File: src/rtl/cdb_pkg.sv
// Shared types for the common-data-bus broadcaster: default widths, label type
// and the broadcast triple seen by the register file and reservation stations.
package cdb_pkg;

    localparam int LW_DEF = 5;
    localparam int DW_DEF = 32;

    typedef logic [LW_DEF-1:0] label_t;

    // Label 0 marks "no producer" and must never appear on the bus.
    localparam label_t NO_LABEL = '0;

    typedef struct packed {
        logic              en;
        label_t            label;
        logic [DW_DEF-1:0] data;
    } bcast_t;

endpackage

File: src/rtl/rr_arbiter.sv
// Combinational round-robin arbiter: the highest priority goes to ptr_i, then
// ptr_i+1, and so on, wrapping at NSRC. Returns a one-hot grant and its index.
module rr_arbiter #(
    parameter  int NSRC = 4,
    localparam int PW   = (NSRC > 1) ? $clog2(NSRC) : 1
) (
    input  logic [NSRC-1:0] req_i,
    input  logic [PW-1:0]   ptr_i,
    output logic [NSRC-1:0] gnt_o,
    output logic [PW-1:0]   idx_o,
    output logic            valid_o
);

    logic [2*NSRC-1:0] dbl;
    logic [2*NSRC-1:0] dbl_rot;
    logic [NSRC-1:0]   rot;
    logic [PW:0]       sum;

    // Rotating the doubled vector puts the ptr_i source at bit 0.
    always_comb begin
        dbl     = {req_i, req_i};
        dbl_rot = dbl >> ptr_i;
        rot     = dbl_rot[NSRC-1:0];
    end

    always_comb begin
        valid_o = 1'b0;
        idx_o   = '0;
        sum     = '0;
        gnt_o   = '0;
        for (int j = 0; j < NSRC; j++) begin
            if (!valid_o && rot[j]) begin
                valid_o = 1'b1;
                sum     = {1'b0, ptr_i} + (PW+1)'(j);
                if (sum >= (PW+1)'(NSRC)) begin
                    sum = sum - (PW+1)'(NSRC);
                end
                idx_o = sum[PW-1:0];
            end
        end
        for (int i = 0; i < NSRC; i++) begin
            gnt_o[i] = valid_o && (idx_o == PW'(i));
        end
    end

endmodule

File: src/rtl/cdb_broadcaster.sv
// Common-data-bus arbiter and registered broadcaster for the Tomasulo core.
// Optional CDB_STATS_EN adds bc_count and conflict_count statistics outputs.
module cdb_broadcaster
    import cdb_pkg::*;
#(
    parameter int NSRC = 4,
    parameter int LW   = LW_DEF,
    parameter int DW   = DW_DEF
) (
    input  logic              clk,
    input  logic              nRST,
    input  logic              flush,
    input  logic [NSRC-1:0]   req,
    input  logic [NSRC*LW-1:0] req_label,
    input  logic [NSRC*DW-1:0] req_data,
    output logic [NSRC-1:0]   gnt,
    output logic              BCEN,
    output logic [LW-1:0]     BClabel,
    output logic [DW-1:0]     BCdata,
`ifdef CDB_STATS_EN
    output logic [31:0]       bc_count,
    output logic [31:0]       conflict_count,
`endif
    output logic              err_zero_label
);

    localparam int PW = (NSRC > 1) ? $clog2(NSRC) : 1;

    typedef struct packed {
        logic          en;
        logic [LW-1:0] label;
        logic [DW-1:0] data;
    } bc_t;

    bc_t           bc_q, bc_d;
    logic [PW-1:0] ptr_q, ptr_d;
    logic          err_q, err_d;

    logic [NSRC-1:0] arb_gnt;
    logic [PW-1:0]   arb_idx;
    logic            arb_valid;
    logic            grant_v;
    logic [LW-1:0]   sel_label;
    logic [DW-1:0]   sel_data;

    rr_arbiter #(.NSRC(NSRC)) u_arb (
        .req_i   (req),
        .ptr_i   (ptr_q),
        .gnt_o   (arb_gnt),
        .idx_o   (arb_idx),
        .valid_o (arb_valid)
    );

    // Handshake: source i holds req[i], label and data stable until it sees
    // gnt[i]=1; the result is consumed on the posedge where req[i] & gnt[i].
    // There is no downstream ready: every grant is accepted at that edge.
    assign grant_v = arb_valid && !flush && nRST;
    assign gnt     = arb_gnt & {NSRC{grant_v}};

    always_comb begin
        sel_label = '0;
        sel_data  = '0;
        for (int i = 0; i < NSRC; i++) begin
            if (arb_idx == PW'(i)) begin
                sel_label = req_label[i*LW +: LW];
                sel_data  = req_data[i*DW +: DW];
            end
        end
    end

    always_comb begin
        bc_d    = bc_q;
        bc_d.en = 1'b0;
        ptr_d   = ptr_q;
        err_d   = err_q;
        if (grant_v) begin
            ptr_d = (arb_idx == PW'(NSRC-1)) ? '0 : arb_idx + 1'b1;
            if (sel_label == LW'(NO_LABEL)) begin
                err_d = 1'b1;
            end else begin
                bc_d.en    = 1'b1;
                bc_d.label = sel_label;
                bc_d.data  = sel_data;
            end
        end
    end

    always_ff @(posedge clk or negedge nRST) begin
        if (!nRST) begin
            bc_q  <= '0;
            ptr_q <= '0;
            err_q <= 1'b0;
        end else begin
            bc_q  <= bc_d;
            ptr_q <= ptr_d;
            err_q <= err_d;
        end
    end

    assign BCEN           = bc_q.en;
    assign BClabel        = bc_q.label;
    assign BCdata         = bc_q.data;
    assign err_zero_label = err_q;

`ifdef CDB_STATS_EN
    logic [31:0] bc_cnt_q, bc_cnt_d;
    logic [31:0] conf_cnt_q, conf_cnt_d;

    always_comb begin
        bc_cnt_d   = bc_cnt_q + 32'(bc_q.en);
        conf_cnt_d = conf_cnt_q;
        if (($countones(req) > 1) && !flush) begin
            conf_cnt_d = conf_cnt_q + 32'd1;
        end
    end

    always_ff @(posedge clk or negedge nRST) begin
        if (!nRST) begin
            bc_cnt_q   <= '0;
            conf_cnt_q <= '0;
        end else begin
            bc_cnt_q   <= bc_cnt_d;
            conf_cnt_q <= conf_cnt_d;
        end
    end

    assign bc_count       = bc_cnt_q;
    assign conflict_count = conf_cnt_q;
`endif

endmodule
File: config.mk
export PLATFORM = asap7
export DESIGN_NAME = cdb_broadcaster
export DESIGN_NICKNAME = d
export VERILOG_FILES = /design/src/rtl/cdb_pkg.sv /design/src/rtl/rr_arbiter.sv /design/src/rtl/cdb_broadcaster.sv
export SDC_FILE = /design/constraint.sdc
export NUM_CORES = 1
export LEC_CHECK = 0
export ABC_AREA = 1
export ABC_CLOCK_PERIOD_IN_PS = 1920
export BUFFER_PORTS_ARGS = -buffer_cell BUFx2_ASAP7_75t_R
export CAP_MARGIN = 20
export CORE_UTILIZATION = 25
export CORNER = WC
export CTS_CLUSTER_DIAMETER = 40
export DETAILED_ROUTE_END_ITERATION = 8
export GPL_TIMING_DRIVEN = 0
export PLACE_DENSITY = 0.6
export SYNTH_ARGS = -nofsm -noshare
export SYNTH_HDL_FRONTEND = slang
export SYNTH_SLANG_ARGS = --single-unit
File: constraint.sdc
# times in ps, capacitances in fF
create_clock -name clk -period 1920 [get_ports clk]
set_input_delay 0 -clock clk [delete_from_list [all_inputs] [get_ports clk]]
set_output_delay 0 -clock clk [all_outputs]
set_load 1 [all_outputs]
==> impl_metrics.yaml, run 1 <==
detailed_routing:
  via_per_inst: 6.02
  dr_wl_m4_um: 176
  wl_m3_um: 871
  drt_iter0_drc: 52
  drc: 0
  drt_wl_total_um: 1920
  antenna_left: 0
  vias: 5384
  firstDrtPassIters: 4
  avgRoutedWirePerCell_um: 2.14
  drt-m2-wl_um: 754
place:
  dp.cells: 875
  dp_hpwl_um: 1570
  io_buffers: 197
  place_congestion: 0.531
die:
  initial_core_util_pct: 25.3
  die_x_um: 18.1
  die_y_um: 18.1
  num_rows: 59
  io_pins: 198
  dieArea_um2: 326
  core_um2: 255
run:
  maxCapViolCount: 0
clock_tree:
  cts_buffers: 5
  htreeDepth: 2
  cts_sinks: 41
  cts_root_buf: "BUFx4"
  post-cts-setup-buffer-count: 0
  clock_latency_ps: 84
  clk_path_buf_depth: 2
  clkTransAtPathRegs_ps: 38
  cts_tree: "done"
  cts-resized-gates: 0
critical_path:
  cp_slowest_cell: "DFFASRHQNx1"
  end_kind: "flop"
  r2r_cells: 17
  worst_setup_path_start_kind: "flop"
  crit_arrival_ps: 834
  r2r-end: "BClabel[1]$_DFFE_PN0P_"
  slowest_delay_ps: 112
  path_cells: "BUFx12f > NOR2x1 > NOR2x1 > NAND2x2 > OAI21x1 > NAND2x2 > OAI21x1 > AOI21x1 > AOI22x1 > BUFx2 > NAND2x1 > NOR2x1 > AOI21x1 > BUFx6f > BUFx12f > NAND2x2 > NAND2x2"
  cpMostUsedCell: "NAND2x2"
  r2r_slack_ps: 1143
  worstSetupPathType: "flop to flop"
  worstReg2RegStart: "ptr_q[0]$_DFFE_PN0P_"
  worstPathRequired_ps: 1977
  path_max_fanout: 10
sta:
  rsz0062_at_grt: "false"
  finalCritPeriodShare_pct: 40.5
  worstMarginPinSlew_ps: 152
  report.final.slew_viol_count: 0
  layout_min_cycle_time_ps: 777
  skew_ps: 5.42
  hold_violations: 0
  relSlewSlack_pct: 52.5
  setup_viol: 0
  max_freq_mhz: 1290
  worst_hold_slack_ps: 4.06
  setup_tns_ps: 0
yosys:
  seq_area_frac_synth_pct: 24.1
  synth_area_um2: 64.4
  synth_cell_type_count: 33
  avgSynthCellArea_um2: 0.124
  synth-seq-cells: 41
  syn_inst: 520
  ys_warn_count: 1
finish:
  drive_gt1_share_pct: 45.2
  fillers: 1319
  diodes: 0
  fin_cells: 895
  final_core_util_pct: 33.9
  fin_nets: 931
  syn_to_final_growth_pct: 33.8
  most-common-layout-cells: "227 x BUFx2, 75 x NAND2x2, 73 x NAND2x1"
  final_common_cell: "BUFx2"
global_routing:
  grt_overflow: 0
  grt_start_max_net_pins: 43
  track_usage_pct: 7.14
  grt_pass1_wl_um: 2870
  grt_pass1_vias: 5304
hold_path:
  hold_end: "BClabel[3]$_DFFE_PN0P_"
  hold_class: "input pin to flop"
  min_path_cells: 6
  hp-start: "req_label[8]"
status:
  status: "finished clean"
==> worst max path at each step <==
stage,startpoint,to,slack [ps],depth (start not counted)
after floorplan,ptr_q[0]$_DFFE_PN0P_,BCdata[10]$_DFFE_PN0P_,1249,17
after global placement,ptr_q[0]$_DFFE_PN0P_,BCdata[0]$_DFFE_PN0P_,1160,16
after detailed placement,ptr_q[0]$_DFFE_PN0P_,BCdata[31]$_DFFE_PN0P_,1161,16
after CTS,ptr_q[0]$_DFFE_PN0P_,BClabel[0]$_DFFE_PN0P_,1134,17
after global routing,ptr_q[0]$_DFFE_PN0P_,BClabel[1]$_DFFE_PN0P_,1102,17
final,ptr_q[0]$_DFFE_PN0P_,BClabel[1]$_DFFE_PN0P_,1143,17
==> final cells by class <==
class | instances | area (um^2) | share of cell area [%]
timing repair buffer | 209 | 15.6 | 18.1
tie | 41 | 1.79 | 2.08
buffer | 33 | 4.33 | 5.02
clock buffer | 8 | 0.991 | 1.15
inverter | 71 | 3.31 | 3.84
tap | 118 | 3.44 | 3.99
sequential | 41 | 15.5 | 18.0
multi-input combinational | 374 | 41.2 | 47.8
==> stage by stage <==
stage / cell area [um^2] / setup WS, ps
floorplan: 66.2 / 1249
global placement: 84.0 / 1160
detailed placement: 84.0 / 1161
global route: 86.2 / 1102
finish: 86.2 / 1143
CTS: 85.4 / 1134
==> critical path: cells and delay by family, from the launching register on <==
kind | cells | cell delay (ps)
AND/OR/NAND/NOR | 8 | 220
AO/OA/AOI/OAI | 5 | 239
flip-flops | 1 | 112
buffers and inverters | 4 | 166
==> Yosys cell counts <==
library cell | n | area, um^2
BUFx4f | 1 | 0.117
DFFASRHQNx1 | 41 | 15.5
AO22x1 | 32 | 4.20
AND2x2 | 8 | 0.700
NAND3x1 | 5 | 0.802
TIEHIx1 | 1 | 0.0437
AOI22x1 | 3 | 0.437
OA21x2 | 1 | 0.102
AOI211x1 | 2 | 0.350
AND4x1 | 1 | 0.102
INVx2 | 2 | 0.117
NOR2x1 | 33 | 2.89
BUFx6f | 2 | 0.292
INVx3 | 1 | 0.0729
INVx1 | 66 | 2.89
AOI21x1 | 16 | 1.87
OR3x1 | 33 | 2.89
OAI22x1 | 5 | 0.729
NOR2x2 | 7 | 1.02
XNOR2x2 | 1 | 0.160
AND3x1 | 57 | 4.99
NOR3x1 | 4 | 0.642
AO21x2 | 3 | 0.306
NAND2x2 | 75 | 10.9
BUFx12f | 9 | 2.36
AND2x4 | 1 | 0.146
BUFx3 | 2 | 0.175
INVx4 | 1 | 0.0875
AO21x1 | 2 | 0.175
OAI21x1 | 12 | 1.40
INVx8 | 1 | 0.146
NAND2x1 | 73 | 6.39
BUFx2 | 19 | 1.39
==> registers in the layout, indices dropped and copies added, names as in the netlist <==
register        count
BCEN                1
BCdata             32
BClabel             5
err_zero_label      1
ptr_q               2
==> cells by family after synthesis <==
family	Yosys count	share of synthesized area, %
xor+xnor	1	0.249
buf+inv	104	11.9
other cells	1	0.0679
simple gates	297	48.9
flops	41	24.1
compound gates	76	14.8
==> layer usage <==
metal | vias to the layer above | GRT usage (%) | part of all wire [%]
M3 | 328 | 13.8 | 45
M7 | - | 0 | 0
M2 | 2794 | 16.2 | 39
M5 | 0 | 2.35 | 6.0
M4 | 118 | 2.64 | 9.2
M1 | 2144 | - | -
M6 | 0 | 0 | 0
==> what timing repair did <==
item | 4_1_cts | 5_1_grt
hold buffers | 5 | 5
endpoints found under the setup margin | 0 | 0
hold endpoints to repair | 43 | 42
Power of run 1 is not shown: default switching activity piles up to over one toggle a cycle in this logic, so the estimate is an artifact.
==> run 2, diff against run 1 <==
- ABC_CLOCK_PERIOD_IN_PS: 1920 -> 746
- clock period: 1920 -> 746 ps (I/O delays scaled with it)
==> run 2 against run 1 <==
Cell count grew 0.78%. Fmax up 8.2%. Hold slack gained 0.19 ps. Worst setup slack worse by 1100 ps. Sequential share of layout area down 0.18 points. Critical path depth up 2. Core utilization is 0.34 points higher. Sequential cell count unchanged. Die area stayed put. Final area up 1.0%. Clock-buffer cell count unchanged.
==> impl_metrics.yaml, run 2 (synthesized netlist as in run 1, its figures left out) <==
status:
  status: "finished clean"
global_routing:
  use_m3_pct: 13.8
  grt_overflow: 0
  grt_pass1_vias: 5328
  grt_start_max_net_pins: 43
  top_usage_layer: "M2"
  track_usage_pct: 7.15
  grt_use_m4_pct: 2.64
  grtUsagem2_pct: 16.2
  grt_pass1_wl_um: 2870
die:
  die_x_um: 18.1
  initial_core_util_pct: 25.3
  dieArea_um2: 326
  die_y_um: 18.1
  num_rows: 59
  core_um2: 255
  io_pins: 198
detailed_routing:
  drt_iter0_drc: 63
  avgRoutedWirePerCell_um: 2.12
  drc: 0
  firstDrtPassIters: 4
  antenna_left: 0
  via_per_inst: 5.99
  drt_wl_total_um: 1920
  vias: 5403
place:
  io_buffers: 197
  dp.cells: 875
  dp_hpwl_um: 1570
  pre_cts_ws_ps: -12.8
  place_congestion: 0.531
finish:
  fin_nets: 938
  most-common-layout-cells: "229 x BUFx2, 76 x NAND2x2, 72 x NAND2x1"
  drive_gt1_share_pct: 45.9
  largest_reg_flops: 32
  diodes: 0
  fin_cells: 902
  syn_to_final_growth_pct: 35.2
  final_common_cell: "BUFx2"
clock_tree:
  clock_latency_ps: 84
  cts_sinks: 41
  cts_root_buf: "BUFx4"
  clkTransAtPathRegs_ps: 38
  cts_tree: "done"
  htreeDepth: 2
  cts_buffers: 5
  clk_path_buf_depth: 2
critical_path:
  r2r_cells: 19
  r2r-end: "BCdata[13]$_DFFE_PN0P_"
  worstSetupPathType: "flop to flop"
  r2r_slack_ps: 28
  path_max_fanout: 10
  worstPathRequired_ps: 806
  worst_setup_path_start_kind: "flop"
  worstReg2RegStart: "ptr_q[0]$_DFFE_PN0P_"
  crit_arrival_ps: 778
  end_kind: "flop"
hold_path:
  hold_class: "input pin to flop"
  hold_end: "BClabel[3]$_DFFE_PN0P_"
  hp-start: "req_label[8]"
  min_path_cells: 6
sta:
  fin_ws_ps: 27.5
  hold_violations: 0
  skew_ps: 5.89
  worstMarginPinSlew_ps: 87.1
  setup_tns_ps: 0
  finalCritPeriodShare_pct: 96.3
  max_freq_mhz: 1390
  relSlewSlack_pct: 72.8
  rsz0062_at_grt: "false"
  report.final.slew_viol_count: 0
  layout_min_cycle_time_ps: 718
  setup_viol: 0
run:
  maxCapViolCount: 0
## run 2: changes by cell type in the layout (fill, tap and decap cells not counted)
cell / previous run / this run
NOR2x2: 7 / 8
BUFx6f: 2 / 5
BUFx2: 227 / 229
NAND2x1: 73 / 72
NOR2x1: 33 / 32
BUFx3: 2 / 4
NAND2x2: 75 / 76
## run 2: repair_timing
action                     in CTS  in global routing
hold buffers                    5                  5
hold endpoints to repair       43                 42
pin swaps                       0                  2
setup endpoints to repair      31                 31
resized for setup               0                  5
setup buffers                   4                  3
## run 2: layout make-up
type / instances / area (um^2)
Buffer: 33 / 4.40
Clock buffer: 8 / 0.991
Fill cell: 1325 / 168
Inverter: 71 / 3.31
Multi-Input combinational cell: 374 / 41.3
Sequential cell: 41 / 15.5
Tap cell: 118 / 3.44
Tie cell: 41 / 1.79
Timing Repair Buffer: 216 / 16.3
## run 2: per-layer routing
metal	share of wire (%)	routed length [um]	vias up
M3	46	874	347
M2	39	744	2780
M4	9.6	184	118
M7	0	0	-
M6	0	0	0
M5	5.9	113	0
M1	-	-	2158
## run 2: worst max-delay path, cell delays in order, from the launching register on
cell and delay [ps]:
DFFASRHQNx1 112, BUFx12f 43, BUFx12f 33, NAND2x2 23, AOI21x1 28, NOR2x2 31
NOR2x2 26, OAI21x1 47, BUFx2 46, AOI21x1 22, BUFx3 40, NAND2x1 20
OAI21x1 24, NOR2x2 23, NAND2x2 18, OAI21x1 30, BUFx12f 40, BUFx12f 39
NAND2x2 18, NAND2x2 18
## run 2: per-stage QoR
stage | util, % | hold slack (ps) | area, um^2
2_1_floorplan | - | -28.2 | 66.2
3_3_place_gp | 33.0 | 78.3 | 84.0
3_5_place_dp | 33.0 | 78.7 | 84.0
4_1_cts | 33.7 | 0.500 | 85.7
5_1_grt | 34.2 | 1.83 | 87.1
6_report | 34.2 | 4.25 | 87.1
## run 2: worst max path at each step
stage | from | endpoint | slack [ps]
floorplan | ptr_q[0]$_DFFE_PN0P_ | BCdata[10]$_DFFE_PN0P_ | 75
global route | ptr_q[0]$_DFFE_PN0P_ | BClabel[1]$_DFFE_PN0P_ | 2
detailed placement | ptr_q[0]$_DFFE_PN0P_ | BCdata[31]$_DFFE_PN0P_ | -13
finish | ptr_q[0]$_DFFE_PN0P_ | BCdata[13]$_DFFE_PN0P_ | 28
CTS | ptr_q[0]$_DFFE_PN0P_ | BCdata[31]$_DFFE_PN0P_ | 6
global placement | ptr_q[0]$_DFFE_PN0P_ | BCdata[0]$_DFFE_PN0P_ | -14
Power of run 2 is left out for the same reason.
==> run 3, diff against run 2 <==
- CORE_UTILIZATION: 25 -> 51
- PLACE_DENSITY: 0.6 -> 0.95
==> run 3 against run 2 <==
Sequential share of layout area grew 0.54 points. Global-route usage up 4.3 points. Fmax up 0.30%. Wire length shrank 14%. Via count increased by 2.1%. Clock-buffer cell count is 1 lower. Hold slack gained 3.4 ps. Clock skew rose by 0.090 ps. First-iteration DRC count up 19%. Cell count is 5.0% lower. Die area shrank 46%. Critical path type unchanged. Critical endpoint is now BCdata[12]$_DFFE_PN0P_. Largest cell class unchanged.
==> impl_metrics.yaml, run 3 (synthesized netlist as in run 1, its figures left out) <==
finish:
  syn_to_final_growth_pct: 31.2
  most-common-layout-cells: "226 x BUFx2, 76 x NAND2x2, 72 x NAND2x1"
  final_common_cell: "BUFx2"
  fillers: 643
  drive_gt1_share_pct: 45.2
  fin_nets: 929
  seq_area_um2: 15.5
  largest_reg_flops: 32
  multiInputGateArea_um2: 41.3
  diodes: 0
detailed_routing:
  drt_wl_total_um: 1640
  avgRoutedWirePerCell_um: 1.91
  drc: 0
  firstDrtPassIters: 3
  drt_iter0_drc: 75
  wl_m3_um: 754
  vias: 5517
  via_per_inst: 6.44
  drt-m2-wl_um: 570
  dr_wl_m4_um: 220
  antenna_left: 0
sta:
  fin_ws_ps: 29.7
  setup_tns_ps: 0
  finalCritPeriodShare_pct: 96.0
  report.final.slew_viol_count: 0
  relSlewSlack_pct: 22.9
  skew_ps: 5.98
  max_freq_mhz: 1400
  hold_violations: 0
  setup_viol: 0
  worst_hold_slack_ps: 7.67
  layout_min_cycle_time_ps: 716
  worstMarginPinSlew_ps: 247
  rsz0062_at_grt: "false"
clock_tree:
  clock_latency_ps: 82
  htreeDepth: 2
  clkTransAtPathRegs_ps: 36
  clk_path_buf_depth: 2
  cts_buffers: 5
  cts_root_buf: "BUFx4"
  cts_tree: "done"
  cts_sinks: 41
global_routing:
  grt_overflow: 0
  grt_pass1_vias: 5352
  grt_pass1_wl_um: 2610
  track_usage_pct: 11.5
  grt_start_max_net_pins: 37
critical_path:
  r2r_slack_ps: 30
  crit_arrival_ps: 771
  worstPathRequired_ps: 801
  worst_setup_path_start_kind: "flop"
  worstSetupPathType: "flop to flop"
  path_max_fanout: 10
  end_kind: "flop"
hold_path:
  hold_class: "input pin to flop"
die:
  dieArea_um2: 175
  io_pins: 198
  core_um2: 124
  initial_core_util_pct: 52.1
  die_y_um: 13.2
  num_rows: 41
  die_x_um: 13.2
place:
  place_congestion: 0.544
  io_buffers: 197
  pre_cts_ws_ps: 2.80
  dp_hpwl_um: 1340
status:
  status: "finished clean"
run:
  maxCapViolCount: 0
==> run 3: final timing paths <==
kind	start	end	cells after the start
max	ptr_q[0]$_DFFE_PN0P_	BCdata[12]$_DFFE_PN0P_	17
min in group asynchronous	nRST	BCdata[29]$_DFFE_PN0P_	3
min	req_label[8]	BClabel[3]$_DFFE_PN0P_	6
min reg2reg	err_zero_label$_DFFE_PN0P_	err_zero_label$_DFFE_PN0P_	2
max reg2reg	ptr_q[0]$_DFFE_PN0P_	BCdata[12]$_DFFE_PN0P_	17
max in group asynchronous	nRST	BCdata[22]$_DFFE_PN0P_	4
==> run 3: area by class of cell <==
| type | count | share of cell area [%] |
|---|---|---|
| buffer | 33 | 5.14 |
| clock buffer | 7 | 0.896 |
| clock inverter | 1 | 0.0862 |
| inverter | 71 | 3.91 |
| multi-input combinational | 374 | 48.8 |
| sequential | 41 | 18.4 |
| tap | 82 | 2.83 |
| tie | 41 | 2.12 |
| timing repair buffer | 207 | 17.8 |
==> run 3: what timing repair did <==
action | 4_1_cts | 5_1_grt
gates resized for setup | 0 | 2
setup endpoints to repair | 0 | 34
setup buffers | 0 | 3
hold buffers | 7 | 0
hold endpoints to repair | 43 | 0
==> run 3: worst max-delay path: stages, from the launching register on <==
cell	delay, ps
DFFASRHQNx1	107
BUFx12f	42
INVx8	17
NAND2x1	21
AOI21x1	40
NOR3x1	38
NAND2x2	42
OAI21x1	57
BUFx2	51
NAND2x1	41
OAI22x1	35
NOR2x2	27
NAND2x2	19
OAI21x1	30
BUFx12f	40
BUFx12f	37
NAND2x2	19
NAND2x2	18
==> run 3: through the flow <==
| step | instance area [um^2] | std cells | util, % |
|---|---|---|---|
| final | 84.6 | 857 | 68.4 |
| after global routing | 84.6 | 857 | 68.4 |
| after CTS | 84.3 | 854 | 68.1 |
| after detailed placement | 82.9 | 839 | 67.0 |
| after global placement | 82.9 | 839 | 67.0 |
| after floorplan | 66.2 | 560 | - |
==> run 3: metal layers <==
layer | up-vias | share of wire (%) | global-route usage (%)
M5 | 0 | 5.7 | 3.94
M4 | 103 | 13 | 3.53
M3 | 463 | 46 | 22.5
M7 | - | 0 | 0
M1 | 2140 | - | -
M6 | 0 | 0 | 0
M2 | 2811 | 35 | 26.5
Power of run 3 is left out for the same reason.
